==> config.mk <==
export PLATFORM = ihp-sg13g2
export DESIGN_NAME = operand_loader
export DESIGN_NICKNAME = d
export VERILOG_FILES = /design/src/rtl/operand_loader.sv
export SDC_FILE = /design/constraint.sdc
export NUM_CORES = 1
export LEC_CHECK = 0
export BUFFER_PORTS_ARGS = -buffer_cell sg13g2_buf_2
export CORE_ASPECT_RATIO = 0.5
export CORE_MARGIN = 20
export CORE_UTILIZATION = 45
export CTS_CLUSTER_DIAMETER = 50
export DETAILED_ROUTE_END_ITERATION = 7
export PLACE_DENSITY_LB_ADDON = 0.15
export SYNTH_ARGS = -nofsm -noshare
export SYNTH_HDL_FRONTEND = slang
export SYNTH_SLANG_ARGS = --single-unit
==> constraint.sdc <==
create_clock -name clk -period 1.2 [get_ports clk]
set_input_delay 0.06 -clock clk [delete_from_list [all_inputs] [get_ports clk]]
set_output_delay 0.06 -clock clk [all_outputs]
set_load 0.01 [all_outputs]
==> src/rtl/operand_loader.sv <==
// Byte-stream operand loader for the 32-bit adder: assembles numberA then numberB (little-endian),
// plus carry-in when `OPERAND_CI_EN is defined, and presents the complete set with a valid/ready handshake.
module operand_loader #(
  parameter int TIMEOUT_CYCLES = 0
) (
  input  logic        clk,
  input  logic        reset,
  input  logic [7:0]  in_data,
  input  logic        in_valid,
  output logic        in_ready,
  output logic [31:0] numberA,
  output logic [31:0] numberB,
  output logic        ci,
  output logic        op_valid,
  input  logic        op_ready,
  output logic        timeout_err
);

  typedef enum logic [1:0] {
    COLLECT_A  = 2'd0,
    COLLECT_B  = 2'd1,
    COLLECT_CI = 2'd2,
    PRESENT    = 2'd3
  } state_t;

  localparam int CW = (TIMEOUT_CYCLES > 0) ? $clog2(TIMEOUT_CYCLES + 1) : 1;

  state_t      r_state, w_state_nxt;
  logic [1:0]  r_idx, w_idx_nxt;
  logic [31:0] r_sh_a, r_sh_b, w_sh_a_nxt, w_sh_b_nxt;
  logic [31:0] r_num_a, r_num_b;
  logic        w_accept, w_running, w_abort, w_load;

  assign in_ready = (r_state != PRESENT);
  assign op_valid = (r_state == PRESENT);
  assign w_accept = in_valid && in_ready;
  assign numberA  = r_num_a;
  assign numberB  = r_num_b;

  // A set counts as "started" once any byte of it has been accepted.
  assign w_running = (r_state == COLLECT_B) || (r_state == COLLECT_CI) ||
                     ((r_state == COLLECT_A) && (r_idx != 2'd0));

`ifdef OPERAND_CI_EN
  logic r_sh_ci, w_sh_ci_nxt, r_ci;
  assign ci = r_ci;
`else
  assign ci = 1'b0;
`endif

  always_comb begin
    w_state_nxt = r_state;
    w_idx_nxt   = r_idx;
    w_sh_a_nxt  = r_sh_a;
    w_sh_b_nxt  = r_sh_b;
`ifdef OPERAND_CI_EN
    w_sh_ci_nxt = r_sh_ci;
`endif
    case (r_state)
      COLLECT_A: begin
        if (w_accept) begin
          w_sh_a_nxt[{r_idx, 3'b000} +: 8] = in_data;
          w_idx_nxt = r_idx + 2'd1;
          if (r_idx == 2'd3) w_state_nxt = COLLECT_B;
        end
      end
      COLLECT_B: begin
        if (w_accept) begin
          w_sh_b_nxt[{r_idx, 3'b000} +: 8] = in_data;
          w_idx_nxt = r_idx + 2'd1;
`ifdef OPERAND_CI_EN
          if (r_idx == 2'd3) w_state_nxt = COLLECT_CI;
`else
          if (r_idx == 2'd3) w_state_nxt = PRESENT;
`endif
        end
      end
      COLLECT_CI: begin
`ifdef OPERAND_CI_EN
        if (w_accept) begin
          w_sh_ci_nxt = in_data[0];
          w_state_nxt = PRESENT;
        end
`else
        w_state_nxt = COLLECT_A;
`endif
      end
      PRESENT: begin
        if (op_ready) w_state_nxt = COLLECT_A;
      end
    endcase
    // Abort drops the partial set; presented outputs are untouched.
    if (w_abort) begin
      w_state_nxt = COLLECT_A;
      w_idx_nxt   = 2'd0;
      w_sh_a_nxt  = '0;
      w_sh_b_nxt  = '0;
`ifdef OPERAND_CI_EN
      w_sh_ci_nxt = 1'b0;
`endif
    end
  end

  assign w_load = (r_state != PRESENT) && (w_state_nxt == PRESENT);

  always_ff @(posedge clk) begin
    if (reset) begin
      r_state <= COLLECT_A;
      r_idx   <= 2'd0;
      r_sh_a  <= '0;
      r_sh_b  <= '0;
      r_num_a <= '0;
      r_num_b <= '0;
    end else begin
      r_state <= w_state_nxt;
      r_idx   <= w_idx_nxt;
      r_sh_a  <= w_sh_a_nxt;
      r_sh_b  <= w_sh_b_nxt;
      // Load from the next-shadow values so the final byte lands on the same edge.
      if (w_load) begin
        r_num_a <= w_sh_a_nxt;
        r_num_b <= w_sh_b_nxt;
      end
    end
  end

`ifdef OPERAND_CI_EN
  always_ff @(posedge clk) begin
    if (reset) begin
      r_sh_ci <= 1'b0;
      r_ci    <= 1'b0;
    end else begin
      r_sh_ci <= w_sh_ci_nxt;
      if (w_load) r_ci <= w_sh_ci_nxt;
    end
  end
`endif

  generate
    if (TIMEOUT_CYCLES > 0) begin : g_to
      logic [CW-1:0] r_to_cnt;
      logic          r_to_err;

      // An accept on what would be the limit cycle wins: abort requires no accept.
      assign w_abort     = w_running && !w_accept && (r_to_cnt == CW'(TIMEOUT_CYCLES - 1));
      assign timeout_err = r_to_err;

      always_ff @(posedge clk) begin
        if (reset) begin
          r_to_cnt <= '0;
          r_to_err <= 1'b0;
        end else begin
          r_to_err <= w_abort;
          if (!w_running || w_accept || w_abort) r_to_cnt <= '0;
          else                                   r_to_cnt <= r_to_cnt + CW'(1);
        end
      end
    end else begin : g_no_to
      assign w_abort     = 1'b0;
      assign timeout_err = 1'b0;
    end
  endgenerate

endmodule

==> load_flow_metrics.sql, run 1 <==
INSERT INTO impl_metrics (metric_group, metric, value, unit) VALUES
('yosys', 'synth.cells.most_frequent', 'dfrbpq_1 (124), nor2b_1 (120), mux2_1 (112)', ''),
('sta', 'max_transition_margin', '89.5', '%'),
('clock_tree', 'postCtsResizedCells', '0', ''),
('place', 'hpwlAfterDp', '12900', 'µm'),
('place', 'routabilityCongestion', '0.520', ''),
('sta', 'final_period_minus_worst_setup_slack', '1.10', 'ns'),
('yosys', 'synth_sequential_area_ratio', '59.4', '%'),
('cells_and_area', 'fill_cell_total_of_the_finished_layout', '1090', ''),
('floorplan', 'start_util', '47.1', '%'),
('clock_tree', 'cts-root-to-sink-buffers', '3', ''),
('power_and_ir_drop', 'sequentialPowerShare', '49.5', '%'),
('floorplan', 'vert_die_dim', '147', 'µm'),
('yosys', 'netlist-cell-type-count', '25', ''),
('yosys', 'synth_area_per_cell', '22.0', 'µm²'),
('floorplan', 'num_rows', '27', ''),
('route', 'postRouteAntennaNets', '0', ''),
('sta', 'fin_worst_skew', '0.00355', 'ns'),
('clock_tree', 'number_of_buffers_inserted_by_post_cts_setup_repair', '0', ''),
('critical_path', 'timing_worst_setup_path_type', 'reg2reg', ''),
('cells_and_area', 'post-route-cell-area', '0.0134', 'mm²'),
('status', 'run_status', 'finished with violations', ''),
('yosys', 'synth_top_flop_cell', 'dfrbpq_1', ''),
('global_route', 'grt_first_pass_wirelength', '28000', 'µm'),
('power_and_ir_drop', 'power_per_cell_area', '857', 'mW/mm²'),
('power_and_ir_drop', 'power_frac_comb', '2.4', '%'),
('clock_tree', 'cts_hold_buffers', '1', ''),
('global_route', 'vias_in_the_first_global_route', '4042', ''),
('place', 'port-buffer-count', '77', ''),
('critical_path', 'cp_top_family', 'simple AND/OR/NAND/NOR gates', ''),
('clock_tree', 'htree_levels', '5', ''),
('yosys', 'post_synth_instance_area', '0.0102', 'mm²'),
('cells_and_area', 'area.growth.synth_to_final', '30.9', '%'),
('route', 'initial_drt_markers', '106', ''),
('clock_tree', 'clock_sink_count', '124', ''),
('floorplan', 'ioPinCount', '80', ''),
('yosys', 'post-synth-top-area-cell', 'dfrbpq_1', ''),
('critical_path', 'worst_path_cell_trace', 'nand2b_1 > buf_1 > or4_1 > mux2_1', ''),
('hold_path', 'hold_path_class', 'in2reg', ''),
('sta', 'maxClockFrequency', '911', 'MHz'),
('yosys', 'synthesis.instances', '464', ''),
('global_route', 'top_usage_layer', 'Metal2', ''),
('clock_tree', 'cts_tree', 'built', ''),
('run', 'drv.max_cap_violation_count', '0', ''),
('yosys', 'ys_seq_elements', '124', ''),
('yosys', 'post-synth-top-area-fraction', '59.4', '%'),
('power_and_ir_drop', 'clockPowerShare', '48.0', '%'),
('clock_tree', 'cts.root.buffer_cell', 'buf_8', ''),
('cells_and_area', 'final_net_count', '740', ''),
('global_route', 'groute.layer.metal4.usage', '0', '%'),
('global_route', 'grt_antenna_before_repair', '0', ''),
('power_and_ir_drop', 'total_switching_power', '0.00173', 'W'),
('route', 'postRouteWirelength', '17900', 'µm'),
('route', 'wl_per_cell', '24.5', 'µm'),
('sta', 'drv_fanout', '1', ''),
('critical_path', 'worst_setup_path_start_kind', 'flop', ''),
('sta', 'worstMarginPinSlew', '0.263', 'ns'),
('critical_path', 'cp_slowest_stage_delay', '0.35', 'ns'),
('critical_path', 'cp_data_arrival_time', '1.33', 'ns'),
('critical_path', 'critPathMaxFanout', '8', ''),
('global_route', 'grt_max_degree', '17', ''),
('power_and_ir_drop', 'vdd_drop_max', '11600', 'µV'),
('power_and_ir_drop', 'power.internal', '0.00973', 'W'),
('route', 'dr_total_vias', '3579', ''),
('floorplan', 'core_area', '0.0217', 'mm²'),
('status', 'failed_checks', 'max-fanout violations', ''),
('floorplan', 'tap-cell-count', '0', ''),
('sta', 'setup_viol', '0', ''),
('sta', 'slew_viol_final', '0', ''),
('critical_path', 'critical-path-slowest-cell', 'or4_1', ''),
('route', 'viasPerCell', '4.90', ''),
('sta', 'final_min_period_over_clock_period', '91.4', '%');
-- state kept, by name, summed over array words and instances (netlist names) --
| name | cells |
|---|---|
| numberA | 32 |
| numberB | 32 |
| r_sh_a | 32 |
| r_sh_b | 24 |
| r_idx | 2 |
| r_state | 2 |
-- per-layer routing --
layer   wire length (µm)  up-vias
Metal1                 -     2019
Metal2              9370     1550
Metal3              8510       10
Metal4                36        0
Metal5                 0        -
-- layout make-up --
type	instances	area, µm²	share of cell area, %
clock buffers	49	1500	11.2
clock inverters	4	21.8	0.163
inverters	11	59.9	0.448
multi-input cells	280	3580	26.7
flip-flops and latches	124	6070	45.4
tie cells	126	914	6.84
repair buffers	136	1220	9.13
-- through the flow --
stage / util [%] / setup WS (ns) / total power [W]
floorplan: - / 0.216 / 0.00591
global placement: 54.5 / 0.102 / 0.00599
finish: 61.6 / 0.103 / 0.0115
global route: 61.6 / 0.0232 / 0.0118
detailed placement: 54.5 / 0.102 / 0.00600
CTS: 61.6 / 0.0828 / 0.0115
-- placed cells by master, fill, tap and decap left out --
master / netlist / final
a21o_1: 1 / 1
dlygate4sd3_1: 0 / 1
buf_2: 13 / 91
nor2_1: 10 / 10
nor3_2: 1 / 1
nor2b_1: 120 / 120
nand3b_1: 1 / 1
or4_1: 2 / 2
nand2b_1: 3 / 3
nor4_1: 1 / 1
o21ai_1: 17 / 17
or3_1: 1 / 1
buf_1: 25 / 37
and2_1: 1 / 1
tielo: 1 / 2
a21oi_1: 3 / 3
xnor2_1: 1 / 1
dfrbpq_1: 124 / 124
buf_4: 2 / 6
or2_1: 2 / 2
mux2_1: 112 / 112
nand2_2: 1 / 1
buf_16: 0 / 16
buf_8: 7 / 34
nor3_1: 3 / 3
inv_1: 11 / 15
tiehi: 1 / 124
-- tightest hold or removal path: stages --
cell and delay [ns]:
buf_2 0.12, buf_2 0.14, a21oi_1 0.04
-- power groups by stage --
stage                     Clock [W]  Combinational (W)  Sequential, W
after floorplan                   0           0.000199        0.00572
after global placement            0           0.000274        0.00572
after detailed placement          0           0.000275        0.00572
after CTS                   0.00555           0.000279        0.00568
after global routing        0.00576           0.000317        0.00568
final                       0.00550           0.000279        0.00568
-- worst paths after layout --
kind	cells past startpoint	from	to	slack, ns
setup reg to reg	4	r_state[1]	r_sh_a[12]	0.10
setup / recovery	4	r_state[1]	r_sh_a[12]	0.10
hold / removal	3	reset	r_idx[1]	0.04
hold reg to reg	2	r_sh_a[30]	numberA[30]	0.30
-- cell families after synthesis --
family / synth area share, %
compound gates: 1.90
xor+xnor: 0.142
buf+inv: 5.42
flops: 59.4
mux: 19.9
other cells: 0.142
simple gates: 13.1
No activity file was read; power rests on OpenSTA's default activity.
==> run 2: changes to the inputs <==
- ABC_AREA: not set -> 1
==> load_flow_metrics.sql, run 2 <==
INSERT INTO impl_metrics (metric_group, metric, value, unit) VALUES
('route', 'drt_first_pass_iters', '4', ''),
('power_and_ir_drop', 'report.power.total', '0.0115', 'W'),
('route', 'viasPerCell', '4.90', ''),
('place', 'routabilityCongestion', '0.482', ''),
('yosys', 'synth.most_common_cell', 'dfrbpq_1', ''),
('yosys', 'synth_sequential_area_ratio', '55.5', '%'),
('sta', 'maxClockFrequency', '882', 'MHz'),
('critical_path', 'critPathMaxFanout', '8', ''),
('yosys', 'yosys-top-cells-area', 'dfrbpq_1 (56%), a21oi_1 (6.9%), nor2_1 (6.4%)', ''),
('yosys', 'synthesis.instances', '670', ''),
('clock_tree', 'cts_tree', 'built', ''),
('clock_tree', 'clock_sink_count', '124', ''),
('sta', 'fin_worst_skew', '0.00538', 'ns'),
('clock_tree', 'clock_slew_at_the_register_clock_pins_of_the_worst_setup_and_hold_paths', '0.02', 'ns'),
('yosys', 'ys_seq_elements', '124', ''),
('sta', 'drv_fanout', '1', ''),
('yosys', 'synth.cells.most_frequent', 'dfrbpq_1 (124), nor2_1 (96), a21oi_1 (83)', ''),
('global_route', 'grt_overflow_total', '0', ''),
('floorplan', 'core_area', '0.0233', 'mm²'),
('clock_tree', 'cts_inserted_buffers', '49', ''),
('place', 'placed_cell_area', '0.0125', 'mm²'),
('sta', 'fin_tns_setup', '0', 'ns'),
('sta', 'slew_viol_final', '0', ''),
('yosys', 'netlist-cell-type-count', '22', ''),
('power_and_ir_drop', 'vdd_drop_max', '19000', 'µV'),
('place', 'port-buffer-count', '77', ''),
('cells_and_area', 'layout.cells.most_common', 'tiehi', ''),
('cells_and_area', 'area.growth.synth_to_final', '30.3', '%'),
('floorplan', 'ioPinCount', '80', ''),
('hold_path', 'hold_path_class', 'in2reg', ''),
('cells_and_area', 'final_net_count', '973', ''),
('sta', 'setup_viol', '0', ''),
('global_route', 'global_route.usage.metal3', '11.3', '%'),
('critical_path', 'cp_data_arrival_time', '1.38', 'ns'),
('power_and_ir_drop', 'power_per_cell_area', '809', 'mW/mm²'),
('hold_path', 'timing.hold.worst_path_depth', '3', ''),
('global_route', 'grt_max_degree', '17', ''),
('route', 'drt_drc_violations_left', '0', ''),
('floorplan', 'start_util', '46.9', '%'),
('yosys', 'synth_area_per_cell', '16.3', 'µm²'),
('critical_path', 'timing_worst_setup_path_type', 'reg2reg', ''),
('status', 'failed_checks', 'max-fanout violations', ''),
('yosys', 'synth_top_flop_cell', 'dfrbpq_1', ''),
('cells_and_area', 'drive_above_1_share', '20.7', '%'),
('sta', 'max_transition_margin', '90.4', '%'),
('route', 'dr_total_vias', '4718', ''),
('critical_path', 'worst-endpoint-required', '1.44', 'ns'),
('yosys', 'post-synth-top-area-fraction', '55.5', '%'),
('critical_path', 'worst_setup_path_start_kind', 'flop', ''),
('critical_path', 'cp-end-kind', 'flop', ''),
('route', 'postRouteWirelength', '20400', 'µm'),
('clock_tree', 'clkLatencyLatePin', '0.36', 'ns'),
('global_route', 'grt_first_pass_wirelength', '32200', 'µm'),
('yosys', 'post_synth_instance_area', '0.0109', 'mm²'),
('clock_tree', 'cts.root.buffer_cell', 'buf_8', ''),
('place', 'placed_cell_count', '896', ''),
('clock_tree', 'htree_levels', '5', ''),
('cells_and_area', 'antenna_cells_inserted', '0', ''),
('floorplan', 'tap-cell-count', '0', ''),
('floorplan', 'vert_die_dim', '150', 'µm'),
('yosys', 'yosysWarningCount', '1', ''),
('yosys', 'post-synth-top-area-cell', 'dfrbpq_1', ''),
('clock_tree', 'cts-root-to-sink-buffers', '3', ''),
('floorplan', 'num_rows', '28', ''),
('sta', 'final_min_period_over_clock_period', '94.5', '%'),
('route', 'initial_drt_markers', '231', ''),
('cells_and_area', 'post-route-cell-area', '0.0143', 'mm²'),
('route', 'postRouteAntennaNets', '0', ''),
('sta', 'rsz0062_at_grt', 'yes', ''),
('global_route', 'vias_in_the_first_global_route', '5048', ''),
('floorplan', 'die-area', '0.0391', 'mm²'),
('cells_and_area', 'final_cells', '963', ''),
('global_route', 'use_metal2', '17.8', '%'),
('place', 'hpwlAfterDp', '15000', 'µm'),
('global_route', 'top_usage_layer', 'Metal2', ''),
('run', 'drv.max_cap_violation_count', '0', ''),
('global_route', 'grt_antenna_before_repair', '0', ''),
('global_route', 'groute.layer.metal4.usage', '0', '%'),
('status', 'run_status', 'finished with violations', ''),
('floorplan', 'die_x', '261', 'µm'),
('sta', 'final_period_minus_worst_setup_slack', '1.13', 'ns'),
('global_route', 'groute.usage.overall', '7.06', '%'),
('cells_and_area', 'fin_util', '61.2', '%'),
('sta', 'worstMarginPinSlew', '0.241', 'ns'),
('critical_path', 'worstRegToRegCells', '7', ''),
('route', 'wl_per_cell', '21.2', 'µm'),
('cells_and_area', 'most-common-layout-cells', 'tiehi (124), dfrbpq_1 (122), nor2_1 (96)', ''),
('power_and_ir_drop', 'p_leak', '654', 'nW'),
('sta', 'hold_viol', '0', '');
run 2: worst paths after layout:
| check | start | to | slack, ns |
|---|---|---|---|
| setup / recovery | r_state[0] | r_sh_b[10] | 0.07 |
| hold / removal | reset | r_sh_b[3] | 0.27 |
| setup reg to reg | r_state[0] | r_sh_b[10] | 0.07 |
| hold reg to reg | r_sh_a[9] | r_sh_a[9] | 0.30 |
run 2: layout make-up:
cell class | instances | area [µm²]
Multi-Input combinational cell | 427 | 3750
Sequential cell | 124 | 6080
Inverter | 76 | 446
Clock inverter | 4 | 21.8
Clock buffer | 49 | 1500
Tie cell | 126 | 914
Fill cell | 1231 | 9060
Timing Repair Buffer | 157 | 1540
run 2: kinds of logic after synthesis:
family | share of synthesized area, %
AND/OR/NAND/NOR | 25.8
flip-flops | 55.5
buffers and inverters | 10.3
AO/OA/AOI/OAI | 8.29
other | 0.133
run 2: stage by stage:
step / worst slack, ns / hold WS, ns
after floorplan: 0.249 / 0.191
after global placement: 0.0803 / 0.274
after detailed placement: 0.0525 / 0.273
after CTS: 0.0408 / 0.260
after global routing: -0.0205 / 0.275
final: 0.0659 / 0.268
run 2: power breakdown:
part	internal, W	total (W)	switching (W)
Sequential	0.00567	0.00568	0.0000120
Clock	0.00395	0.00551	0.00156
Combinational	0.000101	0.000346	0.000245
Total	0.00972	0.0115	0.00182
run 2: timing repair:
action                                 4_1_cts  5_1_grt
setup buffers                                0        3
endpoints found under the hold margin       23        0
hold buffers                                11        0
setup endpoints to repair                    0       40
resized for setup                            0        8
run 2: critical path: stages (launching register included):
cell and delay (ns):
dfrbpq_1 0.22, nand3_1 0.14, buf_8 0.12, buf_4 0.10
buf_2 0.11, nor3_1 0.19, nor2_1 0.08, nor2_1 0.06
run 2: per-layer routing:
layer	part of all wire, %	routed length, µm
Metal2	55	11200
Metal4	1.7	348
Metal5	0	0
Metal3	43	8800
==> run 3: changes to the inputs <==
- PLACE_DENSITY: not set -> 0.66
- PLACE_DENSITY_LB_ADDON: 0.15 -> not set
==> load_flow_metrics.sql, run 3 (same netlist as run 2, synthesis figures left out) <==
INSERT INTO impl_metrics (metric_group, metric, value, unit) VALUES
('status', 'run_status', 'finished with violations', ''),
('status', 'failed_checks', 'max-fanout violations', ''),
('clock_tree', 'cts-root-to-sink-buffers', '3', ''),
('global_route', 'grt_max_degree', '17', ''),
('power_and_ir_drop', 'vdd_drop_max', '22700', 'µV'),
('cells_and_area', 'area.sequential', '0.00608', 'mm²'),
('floorplan', 'tap-cell-count', '0', ''),
('critical_path', 'worst_path_cell_trace', 'nor3_1 > buf_1 > nand2_2 > nand2_1 > nand2_1 > nor2_1 > nor2b_1', ''),
('floorplan', 'die_x', '261', 'µm'),
('critical_path', 'internal_reg_to_reg_setup_slack', '0.08', 'ns'),
('critical_path', 'worst_setup_path_start_kind', 'flop', ''),
('power_and_ir_drop', 'report.power.total', '0.0116', 'W'),
('route', 'viasPerCell', '4.97', ''),
('global_route', 'groute.usage.overall', '7.09', '%'),
('global_route', 'grt_first_pass_wirelength', '32300', 'µm'),
('route', 'dr_total_vias', '4773', ''),
('hold_path', 'hp-start', 'in_data[5]', ''),
('floorplan', 'start_util', '46.9', '%'),
('place', 'routabilityCongestion', '0.481', ''),
('route', 'wl_per_cell', '21.5', 'µm'),
('cells_and_area', 'fill_cell_total_of_the_finished_layout', '1239', ''),
('hold_path', 'hold_path_class', 'in2reg', ''),
('critical_path', 'cp-end-kind', 'flop', ''),
('global_route', 'grt_antenna_before_repair', '0', ''),
('floorplan', 'die-area', '0.0391', 'mm²'),
('sta', 'maxClockFrequency', '894', 'MHz'),
('place', 'hpwlAfterDp', '15200', 'µm'),
('critical_path', 'worst-path-buf-inv', '1', ''),
('clock_tree', 'clock_sink_count', '124', ''),
('critical_path', 'r2r_end', 'numberA[20]', ''),
('critical_path', 'cp_data_arrival_time', '1.37', 'ns'),
('cells_and_area', 'antenna_cells_inserted', '0', ''),
('global_route', 'top_usage_layer', 'Metal2', ''),
('critical_path', 'cp_slowest_stage_delay', '0.21', 'ns'),
('place', 'dpl_worst_slack', '0.0124', 'ns'),
('critical_path', 'critPathMostFrequentCell', 'nand2_1', ''),
('cells_and_area', 'most-common-layout-cells', 'tiehi (124), dfrbpq_1 (122), nor2_1 (96)', ''),
('sta', 'fin_tns_setup', '0', 'ns'),
('power_and_ir_drop', 'p_leak', '662', 'nW'),
('clock_tree', 'cts_tree', 'built', ''),
('clock_tree', 'htree_levels', '5', ''),
('sta', 'final.setup.worst_slack', '0.0811', 'ns'),
('critical_path', 'rr_startpoint', 'r_state[0]', ''),
('cells_and_area', 'drive_above_1_share', '19.5', '%'),
('sta', 'hold_slack', '0.300', 'ns'),
('global_route', 'vias_in_the_first_global_route', '5081', ''),
('cells_and_area', 'layout.cells.most_common', 'tiehi', ''),
('cells_and_area', 'area.growth.synth_to_final', '29.0', '%'),
('critical_path', 'critPathMaxFanout', '8', ''),
('hold_path', 'timing.hold.worst_path_depth', '4', ''),
('route', 'wire_length_on_metal3', '8800', 'µm'),
('run', 'drv.max_cap_violation_count', '0', ''),
('route', 'initial_drt_markers', '232', ''),
('global_route', 'groute.layer.metal4.usage', '0', '%'),
('floorplan', 'vert_die_dim', '150', 'µm'),
('route', 'drt_drc_violations_left', '0', ''),
('clock_tree', 'clkLatencyLatePin', '0.37', 'ns'),
('sta', 'drv_fanout', '1', ''),
('sta', 'final_period_minus_worst_setup_slack', '1.12', 'ns'),
('clock_tree', 'cts.root.buffer_cell', 'buf_8', ''),
('floorplan', 'core_area', '0.0233', 'mm²'),
('sta', 'slew_viol_final', '0', ''),
('sta', 'max_transition_margin', '89.7', '%'),
('critical_path', 'worstRegToRegCells', '7', ''),
('global_route', 'use_metal2', '18.0', '%'),
('sta', 'setup_viol', '0', ''),
('critical_path', 'timing_worst_setup_path_type', 'reg2reg', ''),
('critical_path', 'worst-endpoint-required', '1.45', 'ns'),
('floorplan', 'num_rows', '28', ''),
('power_and_ir_drop', 'power_per_cell_area', '819', 'mW/mm²'),
('critical_path', 'cp_top_family', 'simple AND/OR/NAND/NOR gates', ''),
('route', 'postRouteAntennaNets', '0', ''),
('clock_tree', 'cts_inserted_buffers', '49', ''),
('place', 'port-buffer-count', '77', ''),
('critical_path', 'critical-path-slowest-cell', 'dfrbpq_1', ''),
('sta', 'hold_viol', '0', ''),
('route', 'routedLengthmetal2', '11700', 'µm'),
('hold_path', 'whs_endpoint', 'r_sh_a[13]', ''),
('cells_and_area', 'final_net_count', '970', ''),
('floorplan', 'ioPinCount', '80', ''),
('global_route', 'global_route.usage.metal3', '11.3', '%'),
('route', 'postRouteWirelength', '20600', 'µm'),
('sta', 'final_min_period_over_clock_period', '93.2', '%'),
('clock_tree', 'clock_slew_at_the_register_clock_pins_of_the_worst_setup_and_hold_paths', '0.02', 'ns'),
('sta', 'worstMarginPinSlew', '0.258', 'ns'),
('route', 'drt_first_pass_iters', '4', ''),
('sta', 'fin_worst_skew', '0.00783', 'ns'),
('cells_and_area', 'multi_input_comb_area', '0.00373', 'mm²'),
('global_route', 'grt_overflow_total', '0', ''),
('route', 'routed-wl-metal4', '170', 'µm');
## run 3: changes by cell type in the layout (fill, tap and decap cells not counted)
cell,before,now
buf_8,38,33
nor3_1,31,34
nor3_2,20,17
buf_4,7,5
buf_1,40,46
buf_2,94,92
## run 3: tightest hold or removal path, delay by kind of cell
kind                   cells  cell delay [ns]
AO/OA/AOI/OAI              1             0.07
buffers and inverters      2             0.45
AND/OR/NAND/NOR            1             0.05
## run 3: how the worst max path moves through the flow
stage,startpoint,cells past startpoint,slack [ns],endpoint
2_1_floorplan,r_idx[0],8,0.25,numberB[10]
5_1_grt,r_state[0],7,-0.009,numberA[20]
3_5_place_dp,r_idx[0],7,0.01,numberB[9]
4_1_cts,r_idx[0],7,0.01,numberB[9]
3_3_place_gp,r_idx[0],7,0.05,numberB[14]
6_report,r_state[0],7,0.08,numberA[20]
## run 3: stage by stage
step	util (%)	cells	area, µm²
final	60.5	960	14100
after global routing	60.5	960	14100
after CTS	60.4	960	14100
after detailed placement	53.1	896	12400
after global placement	53.1	896	12400
after floorplan	-	794	11800
## run 3: power by group
group | total [W] | switching, W | internal (W)
Sequential | 0.00568 | 0.0000127 | 0.00567
Combinational | 0.000342 | 0.000245 | 0.0000969
Clock | 0.00553 | 0.00158 | 0.00395
Total | 0.0116 | 0.00183 | 0.00972
## run 3: layout make-up
cell class / instances / area share [%]
inverter: 76 / 3.16
multi-input combinational: 427 / 26.4
clock inverter: 4 / 0.154
timing repair buffer: 154 / 10.1
sequential: 124 / 43.1
tie: 126 / 6.48
clock buffer: 49 / 10.7
## run 3: what timing repair did
action                     in CTS  in global routing
hold endpoints to repair       29                  0
hold buffers                   11                  0
setup buffers                   0                  0
setup endpoints to repair       0                 44
resized for setup               0                 11
## run 3: layer usage
layer / vias to the layer above / part of all wire (%)
Metal1: 2673 / -
Metal2: 2056 / 57
Metal3: 44 / 43
Metal4: 0 / 0.82
Metal5: - / 0
